===== src/rtl/snn_neuron_fire_if.sv =====
// Handshake bundle between the weighted-sum adder and the neuron firing stage.
// The master side drives sums in; the slave side (neuron) returns the result strobe.
interface snn_neuron_fire_if #(
   parameter int p_width = 16
);
   logic                 i_valid;
   logic [p_width+3:0]   i_sum;
   logic                 i_learn;
   logic                 o_ready;
   logic                 o_valid;
   logic                 o_spike;
   logic [p_width+3:0]   o_potential;
   logic [p_width+3:0]   o_threshold;

   modport master (
      output i_valid, i_sum, i_learn,
      input  o_ready, o_valid, o_spike, o_potential, o_threshold
   );

   modport slave (
      input  i_valid, i_sum, i_learn,
      output o_ready, o_valid, o_spike, o_potential, o_threshold
   );
endinterface


===== src/rtl/snn_neuron_fire.sv =====
// Neuron firing stage: registers a dot-product sum, compares it to an adaptive threshold,
// optionally adapts the threshold and enters refractory. SPIKE_COUNT_EN adds a spike counter.
module snn_neuron_fire #(
   parameter int p_width     = 16,
   parameter int p_thr_init  = 1000,
   parameter int p_thr_min   = 8,
   parameter int p_eta_shift = 3,
   parameter int p_refr      = 4
) (
   input  logic                  i_clk,
   input  logic                  i_rst_n,
   input  logic                  i_decay,
`ifdef SPIKE_COUNT_EN
   input  logic                  i_cnt_clr,
   output logic [15:0]           o_spike_cnt,
`endif
   snn_neuron_fire_if.slave      bus
);
   localparam int W         = p_width + 4;
   localparam int CW        = (p_refr > 1) ? $clog2(p_refr) : 1;
   localparam int REFR_LOAD = (p_refr > 0) ? p_refr - 1 : 0;

   typedef enum logic [1:0] {
      ST_IDLE,
      ST_COMPARE,
      ST_ADAPT,
      ST_REFRACT
   } state_t;

   state_t         state_q, state_d;
   logic [W-1:0]   potential_q, potential_d;
   logic [W-1:0]   threshold_q, threshold_d;
   logic           learn_q, learn_d;
   logic           valid_q, valid_d;
   logic           spike_q, spike_d;
   logic           decay_pend_q, decay_pend_d;
   logic [CW-1:0]  refr_cnt_q, refr_cnt_d;
   logic           fire;

   // Step is at least 1 so small thresholds still move; result never drops below the floor.
   function automatic logic [W-1:0] decay_apply(input logic [W-1:0] thr);
      logic [W-1:0] step;
      logic [W-1:0] res;
      if (thr <= W'(p_thr_min)) begin
         res = thr;
      end else begin
         step = thr >> p_eta_shift;
         if (step == '0) begin
            step = W'(1);
         end
         res = thr - step;
         if (res < W'(p_thr_min)) begin
            res = W'(p_thr_min);
         end
      end
      return res;
   endfunction

   assign fire = (potential_q >= threshold_q);

   always_comb begin
      state_d      = state_q;
      potential_d  = potential_q;
      threshold_d  = threshold_q;
      learn_d      = learn_q;
      valid_d      = 1'b0;
      spike_d      = 1'b0;
      decay_pend_d = decay_pend_q;
      refr_cnt_d   = refr_cnt_q;

      unique case (state_q)
         ST_IDLE: begin
            if (bus.i_valid) begin
               potential_d = bus.i_sum;
               learn_d     = bus.i_learn;
               state_d     = ST_COMPARE;
            end
            if (decay_pend_q || i_decay) begin
               threshold_d = decay_apply(threshold_q);
            end
            decay_pend_d = 1'b0;
         end
         ST_COMPARE: begin
            valid_d = 1'b1;
            spike_d = fire;
            state_d = (fire && learn_q) ? ST_ADAPT : ST_IDLE;
            if (i_decay) begin
               threshold_d = decay_apply(threshold_q);
            end
         end
         ST_ADAPT: begin
            // A decay here would race the adaptation, so it is deferred to the next IDLE edge.
            threshold_d = threshold_q + ((potential_q - threshold_q) >> p_eta_shift);
            if (i_decay) begin
               decay_pend_d = 1'b1;
            end
            refr_cnt_d = CW'(REFR_LOAD);
            state_d    = (p_refr > 0) ? ST_REFRACT : ST_IDLE;
         end
         ST_REFRACT: begin
            if (i_decay) begin
               threshold_d = decay_apply(threshold_q);
            end
            if (refr_cnt_q == '0) begin
               state_d = ST_IDLE;
            end else begin
               refr_cnt_d = refr_cnt_q - CW'(1);
            end
         end
         default: state_d = ST_IDLE;
      endcase
   end

   always_ff @(posedge i_clk or negedge i_rst_n) begin
      if (!i_rst_n) begin
         state_q      <= ST_IDLE;
         potential_q  <= '0;
         threshold_q  <= W'(p_thr_init);
         learn_q      <= 1'b0;
         valid_q      <= 1'b0;
         spike_q      <= 1'b0;
         decay_pend_q <= 1'b0;
         refr_cnt_q   <= '0;
      end else begin
         state_q      <= state_d;
         potential_q  <= potential_d;
         threshold_q  <= threshold_d;
         learn_q      <= learn_d;
         valid_q      <= valid_d;
         spike_q      <= spike_d;
         decay_pend_q <= decay_pend_d;
         refr_cnt_q   <= refr_cnt_d;
      end
   end

   assign bus.o_ready     = (state_q == ST_IDLE);
   assign bus.o_valid     = valid_q;
   assign bus.o_spike     = spike_q;
   assign bus.o_potential = potential_q;
   assign bus.o_threshold = threshold_q;

`ifdef SPIKE_COUNT_EN
   logic [15:0] spike_cnt_q, spike_cnt_d;

   always_comb begin
      spike_cnt_d = spike_cnt_q;
      if (i_cnt_clr) begin
         spike_cnt_d = '0;
      end else if (spike_q && (spike_cnt_q != '1)) begin
         spike_cnt_d = spike_cnt_q + 16'd1;
      end
   end

   always_ff @(posedge i_clk or negedge i_rst_n) begin
      if (!i_rst_n) begin
         spike_cnt_q <= '0;
      end else begin
         spike_cnt_q <= spike_cnt_d;
      end
   end

   assign o_spike_cnt = spike_cnt_q;
`endif
endmodule


===== src/flat_wrapper.sv =====
// flat-port wrapper written by rule: the top's interface ports become plain ports
module snn_neuron_fire_flat 
#(
   parameter int p_width     = 16,
   parameter int p_thr_init  = 1000,
   parameter int p_thr_min   = 8,
   parameter int p_eta_shift = 3,
   parameter int p_refr      = 4
)
  (i_clk, i_rst_n, i_decay, bus_i_valid, bus_i_sum, bus_i_learn, bus_o_ready, bus_o_valid, bus_o_spike, bus_o_potential, bus_o_threshold);
  snn_neuron_fire_if #(.p_width(p_width)) bus_i ();
  input  logic i_clk;
  input  logic i_rst_n;
  input  logic i_decay;
  input wire logic [$bits(bus_i.i_valid)-1:0] bus_i_valid;
  input wire logic [$bits(bus_i.i_sum)-1:0] bus_i_sum;
  input wire logic [$bits(bus_i.i_learn)-1:0] bus_i_learn;
  output wire logic [$bits(bus_i.o_ready)-1:0] bus_o_ready;
  output wire logic [$bits(bus_i.o_valid)-1:0] bus_o_valid;
  output wire logic [$bits(bus_i.o_spike)-1:0] bus_o_spike;
  output wire logic [$bits(bus_i.o_potential)-1:0] bus_o_potential;
  output wire logic [$bits(bus_i.o_threshold)-1:0] bus_o_threshold;
  assign bus_i.i_valid = bus_i_valid;
  assign bus_i.i_sum = bus_i_sum;
  assign bus_i.i_learn = bus_i_learn;
  assign bus_o_ready = bus_i.o_ready;
  assign bus_o_valid = bus_i.o_valid;
  assign bus_o_spike = bus_i.o_spike;
  assign bus_o_potential = bus_i.o_potential;
  assign bus_o_threshold = bus_i.o_threshold;
  snn_neuron_fire #(.p_width(p_width), .p_thr_init(p_thr_init), .p_thr_min(p_thr_min), .p_eta_shift(p_eta_shift), .p_refr(p_refr)) u_core (.i_clk(i_clk), .i_rst_n(i_rst_n), .i_decay(i_decay), .bus(bus_i));
endmodule

===== config.mk =====
export PLATFORM = asap7
export DESIGN_NAME = snn_neuron_fire_flat
export DESIGN_NICKNAME = d
export VERILOG_FILES = /design/src/rtl/snn_neuron_fire_if.sv /design/src/rtl/snn_neuron_fire.sv /design/src/flat_wrapper.sv
export SDC_FILE = /design/constraint.sdc
export NUM_CORES = 1
export LEC_CHECK = 0
export BUFFER_PORTS_ARGS = -buffer_cell BUFx2_ASAP7_75t_R
export CELL_PAD_IN_SITES_DETAIL_PLACEMENT = 0
export CELL_PAD_IN_SITES_GLOBAL_PLACEMENT = 2
export CORE_ASPECT_RATIO = 1.4
export CORE_UTILIZATION = 43
export CORNER = WC
export CTS_CLUSTER_SIZE = 14
export DETAILED_ROUTE_END_ITERATION = 16
export PLACE_DENSITY_LB_ADDON = 0.1
export SLEW_MARGIN = 40
export SYNTH_ARGS = -nofsm -noshare
export SYNTH_HDL_FRONTEND = slang
export SYNTH_SLANG_ARGS = --single-unit

===== constraint.sdc =====
# times in ps, capacitances in fF
create_clock -name i_clk -period 2400 [get_ports i_clk]
set_input_delay 120 -clock i_clk [delete_from_list [all_inputs] [get_ports i_clk]]
set_output_delay 120 -clock i_clk [all_outputs]
set_load 1 [all_outputs]

==> metrics.md, run 1 <==
| Metric | Value |
|---|---|
| Vias per Instance | between 7 and 8 |
| Vias in the first global route | between 6k and 7k |
| Crit start category | flop |
| Clock transition at path regs | 47 ps |
| Worst setup margin | approximately 1300 ps |
| Synth warnings | 1 |
| Required @ worst endpoint | 2489 ps |
| Cts hold-fix bufs | 0 |
| CP arrival | 1218 ps |
| Starting Density | 43.9% |
| Drt first pass iters | 3 |
| Max-slew violation count | 0 |
| Die area | 276 µm² |
| First-pass GRT wire length | 3.58 mm |
| CP Max Fanout | 10 |
| Place WS | 1281 ps |
| RSZ-0062 raised after global routing | false |
| Routed via count | 7185 |
| CTS tree | built |
| Most common cell after layout, fill and taps aside | BUFx2 |
| Maximum root-to-sink buffer count | 2 |
| Seq/Total Area, Yosys | 19.9% |
| Antenna violation net count after detailed routing | 0 |
| Status | complete, no violations |
| Die Ht | about 19 µm |
| Crit Path Category | flop to flop |
| Fmax | 886 MHz |
| Hold Crit Depth | 2 |
| Final setup viols | 0 |
| Total CTS buffers | 5 |
| WHS | 50.4 ps |
| TritonCTS sink count | 48 |
| Worst slew pin tran | 188 ps |
| Layout Nets | 867 |
| Post-Syn Area | 91.6 µm² |
| GR Util All Layers | 10.4% |
| Share of cells above drive strength 1 | 43.8% |
| Area growth syn-to-layout | 10.5% |
| Setup crit end kind | flop |
| Diode count | 0 |
| Post-DP HPWL | about 1.9 mm |
| Most frequent cells in the layout | 75 x BUFx2, 72 x AO21x1, 68 x XNOR2x2, 60 x INVx1, 58 x NAND2x1 |
| GRT overflow | 0 |
| Die Span X | around 14 µm |
| Clock Latency Late Sink | approximately 92 ps |
| Hold Path Class | primary input to flop |
| Cell variety after synth | 48 |
| Fin. Hold Viols | 0 |
| Syn_area_per_cell | 0.124 µm² |
| Pin count of the biggest net entering global routing | a little under 50 |
| Fin util | 48.6% |
| Detailed Route WL | roughly 2.4 mm |
| Final estimated routing congestion in global placement | 0.554 |
| Cells after Synth | about 740 |
| Max capacitance violation total | 0 |
| Post-CTS setup buffer count | 0 |
| Core ar. | between 200 and 250 µm² |
| CTS root buffer | BUFx4 |
| Buffers on Ports | 67 |
| DRC Markers | 0 |
| Initial DRC Count | 122 |
| Fin crit share | 47.0% |
| Min Tclk post-route | 1129 ps |
| Relative slew slack | about two fifths |
| # H-tree levels | 2 |
| Wire per inst | 2.43 µm |
| Fill cell count | about 1.2k |
| Final setup skew | approximately 5.7 ps |
| I/O Pins | 68 |
| Post-CTS Resized | 0 |
| Synth Register Bits | 48 |
| Num rows | 63 |
| FF-to-FF path depth | 19 |
| Setup TNS | 0 ps |
[layer usage]
layer	routed length, µm	vias up	track usage [%]
M4	129	58	1.97
M2	833	4065	20.2
M3	1310	344	24.6
M6	0	0	0
M7	0	-	0
M1	-	2718	-
M5	82	0	2.98
[registers in the layout, indices dropped and copies added (netlist names)]
name and cells:
u_core.learn_q 1, u_core.bus.o_potential 20, u_core.state_q 2, u_core.decay_pend_q 1
u_core.bus.o_valid 1, u_core.bus.o_threshold 20, u_core.bus.o_spike 1, u_core.refr_cnt_q 2
[through the flow]
step / cells / area, µm²
floorplan: 788 / 93.7
global placement: 951 / 99.8
detailed placement: 956 / 100
CTS: 964 / 101
global route: 966 / 101
finish: 966 / 101
[cell families after synthesis]
| family | synth area share, % |
|---|---|
| buf+inv | 6.91 |
| xor+xnor | 16.0 |
| flops | 19.9 |
| other cells | 0.0477 |
| fa+ha+maj | 4.11 |
| simple gates | 25.4 |
| compound gates | 27.7 |
[layout make-up]
class / instances / area (µm²) / share of cell area (%)
inverters: 67 / 3.11 / 3.07
repair buffers: 84 / 6.30 / 6.22
well taps: 126 / 3.67 / 3.63
tie cells: 48 / 2.10 / 2.07
clock buffers: 6 / 0.685 / 0.676
flip-flops and latches: 48 / 18.2 / 18.0
clock inverters: 2 / 0.175 / 0.173
multi-input cells: 585 / 67.1 / 66.2
[path summary, 6_finish.rpt]
kind | slack [ps] | end | start
worst min-delay path | 50 | u_core.bus.o_potential[3]$_DFFE_PN0P_ | bus_i_sum[3]
worst max register to register | 1271 | u_core.bus.o_threshold[14]$_DFFE_PN0P_ | u_core.bus.o_threshold[2]$_DFFE_PN0P_
worst max-delay path | 1271 | u_core.bus.o_threshold[14]$_DFFE_PN0P_ | u_core.bus.o_threshold[2]$_DFFE_PN0P_
max in group asynchronous | 2236 | u_core.bus.o_threshold[5]$_DFFE_PN1P_ | i_rst_n
min in group asynchronous | 67 | u_core.bus.o_potential[16]$_DFFE_PN0P_ | i_rst_n
worst min register to register | 95 | u_core.refr_cnt_q[0]$_DFFE_PN0P_ | u_core.refr_cnt_q[0]$_DFFE_PN0P_
[Yosys cell counts, drive strengths merged]
| cell type | instances | share of area (%) |
|---|---|---|
| AO21 | 73 | 7.0 |
| XNOR2 | 73 | 13 |
| INV | 67 | 3.4 |
| NAND2 | 58 | 5.5 |
| AND2 | 52 | 5.0 |
| DFFASRHQN | 48 | 20 |
| NOR2 | 41 | 3.9 |
| BUF | 40 | 3.5 |
| OA21 | 29 | 3.2 |
| OR2 | 28 | 2.7 |
| AND3 | 26 | 2.5 |
| MAJ | 24 | 3.4 |
| OA211 | 23 | 2.9 |
| XOR2 | 18 | 3.2 |
| OR3 | 17 | 1.6 |
| AND4 | 13 | 1.4 |
| AO22 | 13 | 1.9 |
| AOI21 | 11 | 1.4 |
| OAI21 | 11 | 1.4 |
| AO221 | 10 | 1.6 |
| AO32 | 7 | 0.89 |
| AND5 | 6 | 0.76 |
| NAND3 | 6 | 1.1 |
| OA22 | 6 | 0.95 |
| AO222 | 5 | 0.95 |
| OA31 | 5 | 1.2 |
| AO211 | 4 | 1.0 |
| OR4 | 4 | 0.45 |
| AO31 | 3 | 0.76 |
| AOI211 | 3 | 0.57 |
| AOI22 | 3 | 0.48 |
| FA | 3 | 0.67 |
| AOI221 | 2 | 0.45 |
| OA221 | 2 | 0.51 |
| OAI22 | 2 | 0.32 |
| OR5 | 2 | 0.25 |
| NOR3 | 1 | 0.18 |
| OA222 | 1 | 0.19 |
| TIEHI | 1 | 0.048 |
[critical path, stage by stage (launching register included)]
cell and delay [ps]:
DFFASRHQNx1 156, INVx4 41, OA211x2 57, AOI211x1 88
XNOR2x2 86, OR2x4 51, FAx1 59, INVx1 38
OA21x2 46, AO32x1 54, AOI21x1 30, NAND2x1 27
OR3x1 51, AO222x2 69, AND2x2 33, OA222x2 52
OA31x2 42, OA21x2 50, OA211x2 55, OA31x2 38
Power of run 1 is left out: the tool's default activity adds up to more than one toggle a clock period on the data nets, which glitch-free logic cannot reach.
==> inputs of run 2 (changes only) <==
--- a/config.mk
+++ b/config.mk
@@ -9,7 +9,7 @@
 export CELL_PAD_IN_SITES_DETAIL_PLACEMENT = 0
 export CELL_PAD_IN_SITES_GLOBAL_PLACEMENT = 2
 export CORE_ASPECT_RATIO = 1.4
-export CORE_UTILIZATION = 43
+export CORE_UTILIZATION = 40
 export CORNER = WC
 export CTS_CLUSTER_SIZE = 14
 export DETAILED_ROUTE_END_ITERATION = 16
==> constraint.sdc (replaced) <==
# times in ps, capacitances in fF
create_clock -name i_clk -period 1050 [get_ports i_clk]
set_input_delay 52.5 -clock i_clk [delete_from_list [all_inputs] [get_ports i_clk]]
set_output_delay 52.5 -clock i_clk [all_outputs]
set_load 1 [all_outputs]
==> run 2 against run 1 <==
Via count up 2.4%. Highest routed layer unchanged. Design area increased by 2.9%. Sequential cell count unchanged. Critical path type unchanged. Sequential share of layout area down 0.50 points. Clock skew rose by 1.1 ps. Core utilization decreased by 2.7 points. Global-route usage decreased by 0.17 points. Routed wire length grew 3.3%. Count of clock-buffer cells in the layout fell by 1. Final cell count rose by 4.5%. Non-clock buffer count grew 37.
==> metrics.md, run 2 (synthesis gave the netlist of run 1 again) <==
| Metric | Value |
|---|---|
| TritonCTS sink count | 48 (unchanged) |
| Min Tclk post-route | 1007 ps (-122 ps) |
| Critical Path Max Stage Delay | 130 ps (-26 ps) |
| Share of cells above drive strength 1 | 46.2% (+2.4 points) |
| RSZ-0062 raised after global routing | false |
| GR Util All Layers | 10.2% (-0.17 points) |
| Core ar. | 227 µm² (+8.9%) |
| Vias in the first global route | 6882 (+2.6%) |
| Vias per Instance | 7.29 (-1.9%) |
| Placed instance area | 101 µm² (+1.0%) |
| Antenna violation net count after detailed routing | 0 (unchanged) |
| Die Ht | 19.9 µm (+3.3%) |
| Most frequent cells in the layout | 117 x BUFx2, 72 x AO21x1, 68 x XNOR2x2, 60 x INVx1, 58 x NAND2x1 |
| Wire per inst | 2.41 µm (-1.1%) |
| I/O Pins | 68 (unchanged) |
| Crit Path Category | flop to flop |
| # H-tree levels | 2 (unchanged) |
| Layout Nets | 904 (+4.3%) |
| CP max stage cell | DFFASRHQNx1 |
| Status | complete, no violations |
| Routed M2 length | 878 µm (+5.4%) |
| Clock transition at path regs | 48 ps (about the same) |
| Final setup skew | 6.79 ps (+1.08 ps) |
| Required @ worst endpoint | 1141 ps (-1348 ps) |
| Fmax | 993 MHz (+12%) |
| Drt first pass iters | 4 (+1) |
| CTS tree | built |
| Diode count | 0 (unchanged) |
| DRC Markers | 0 (unchanged) |
| Final estimated routing congestion in global placement | 0.549 (-0.79%) |
| Post-DP HPWL | 1.95 mm (+4.8%) |
| Routed wl M4 | 123 µm (-4.7%) |
| Most common cell after layout, fill and taps aside | BUFx2 |
| Clock Latency Late Sink | 92 ps (about the same) |
| Pin count of the biggest net entering global routing | 49 (unchanged) |
| Buffers on Ports | 67 (unchanged) |
| Max-slew violation count | 0 (unchanged) |
| Crit start category | flop |
| Die area | 294 µm² (+6.6%) |
| Worst slew pin tran | 166 ps (-22.0 ps) |
| WHS | 8.42 ps (-42.0 ps) |
| GRT overflow | 0 (unchanged) |
| CP Cell Sequence | INVx4 -> OA211x2 -> AOI211x1 -> XNOR2x2 -> OR2x4 -> FAx1 -> INVx1 -> OA21x2 -> AO32x1 -> AOI21x1 -> NAND2x1 -> OR3x1 -> AO222x2 -> AND2x2 -> OA222x2 -> OA31x2 -> OA21x2 -> OA211x2 -> OA31x2 |
| Hold Path Class | primary input to flop |
| Setup crit end kind | flop |
| Setup TNS | 0 ps (unchanged) |
| Final cell count without fillers | 1009 (+4.5%) |
| Placed cell count | 975 (+2.0%) |
| Max capacitance violation total | 0 (unchanged) |
| Fin. Hold Viols | 0 (unchanged) |
| CTS root buffer | BUFx4 |
| First-pass GRT wire length | 3.69 mm (+3.0%) |
| Maximum root-to-sink buffer count | 2 (unchanged) |
| Total CTS buffers | 5 (unchanged) |
| Initial DRC Count | 169 (+39%) |
| Post-CTS Resized | 0 (unchanged) |
| Area growth syn-to-layout | 13.7% |
| Fill cell count | 1261 (+6.9%) |
| Die Span X | 14.8 µm (+3.2%) |
| Num rows | 66 (+4.8%) |
| Final setup viols | 0 (unchanged) |
| Detailed Route WL | 2.43 mm (+3.3%) |
| Final instance area | 104 µm² (+2.9%) |
| Starting Density | 40.4% (-3.6 points) |
| Relative slew slack | 48.1% (+6.9 points) |
| Routed via count | 7360 (+2.4%) |
| CP arrival | 1097 ps (-120 ps) |
| CP Max Fanout | 7 (-3) |
| Fin crit share | 95.9% (+49 points) |
| M3 Wirelength | 1.37 mm (+4.7%) |
[run 2: cell count changes in the layout (fill, tap and decap cells not counted), sizes merged]
cell / previous run / this run
CKINVDC: 0 / 1
BUF: 90 / 126
[run 2: what timing repair did]
action | CTS | global route
setup buffers | 0 | 3
endpoints found under the setup margin | 0 | 4
hold buffers | 23 | 0
hold endpoints to repair | 29 | 0
[run 2: worst max-delay path, delay by kind of cell (launching register included)]
family	cells	cell delay, ps
xor+xnor	1	65
fa+ha+maj	1	64
simple gates	4	159
compound gates	11	516
flops	1	130
buf+inv	2	69
[run 2: routing by layer]
metal	GRT usage [%]	share of wire [%]	vias up
M1	-	-	2789
M2	20.5	36	4192
M3	24.3	56	323
M4	1.67	5.1	56
M5	2.04	2.4	0
M6	0	0	0
M7	0	0	-
[run 2: path summary, 6_finish.rpt]
path	startpoint	endpoint	slack [ps]	cells after the start
max in group asynchronous	i_rst_n	u_core.bus.o_threshold[8]$_DFFE_PN1P_	934	3
max	u_core.bus.o_threshold[2]$_DFFE_PN0P_	u_core.bus.o_threshold[14]$_DFFE_PN0P_	43	19
min reg2reg	u_core.refr_cnt_q[0]$_DFFE_PN0P_	u_core.refr_cnt_q[0]$_DFFE_PN0P_	96	1
min in group asynchronous	i_rst_n	u_core.bus.o_potential[17]$_DFFE_PN0P_	20	3
min	i_decay	u_core.decay_pend_q$_DFFE_PN0P_	8	3
max reg2reg	u_core.bus.o_threshold[2]$_DFFE_PN0P_	u_core.bus.o_threshold[14]$_DFFE_PN0P_	43	19
[run 2: layout make-up]
class	count	area, µm²	area share (%)
Clock inverter	3	0.467	0.448
Timing Repair Buffer	121	8.91	8.55
Multi-Input combinational cell	585	67.1	64.4
Clock buffer	5	0.510	0.490
Inverter	67	3.11	2.98
Sequential cell	48	18.2	17.5
Tap cell	132	3.85	3.69
Tie cell	48	2.10	2.01
[run 2: metrics by stage]
| step | setup slack, ps | utilization [%] |
|---|---|---|
| final | 43.3 | 45.9 |
| after floorplan | 10.9 | - |
| after global routing | 12.1 | 45.9 |
| after detailed placement | 9.36 | 44.6 |
| after CTS | 3.19 | 45.8 |
| after global placement | 29.6 | 44.5 |
Power of run 2 is left out for the same reason.
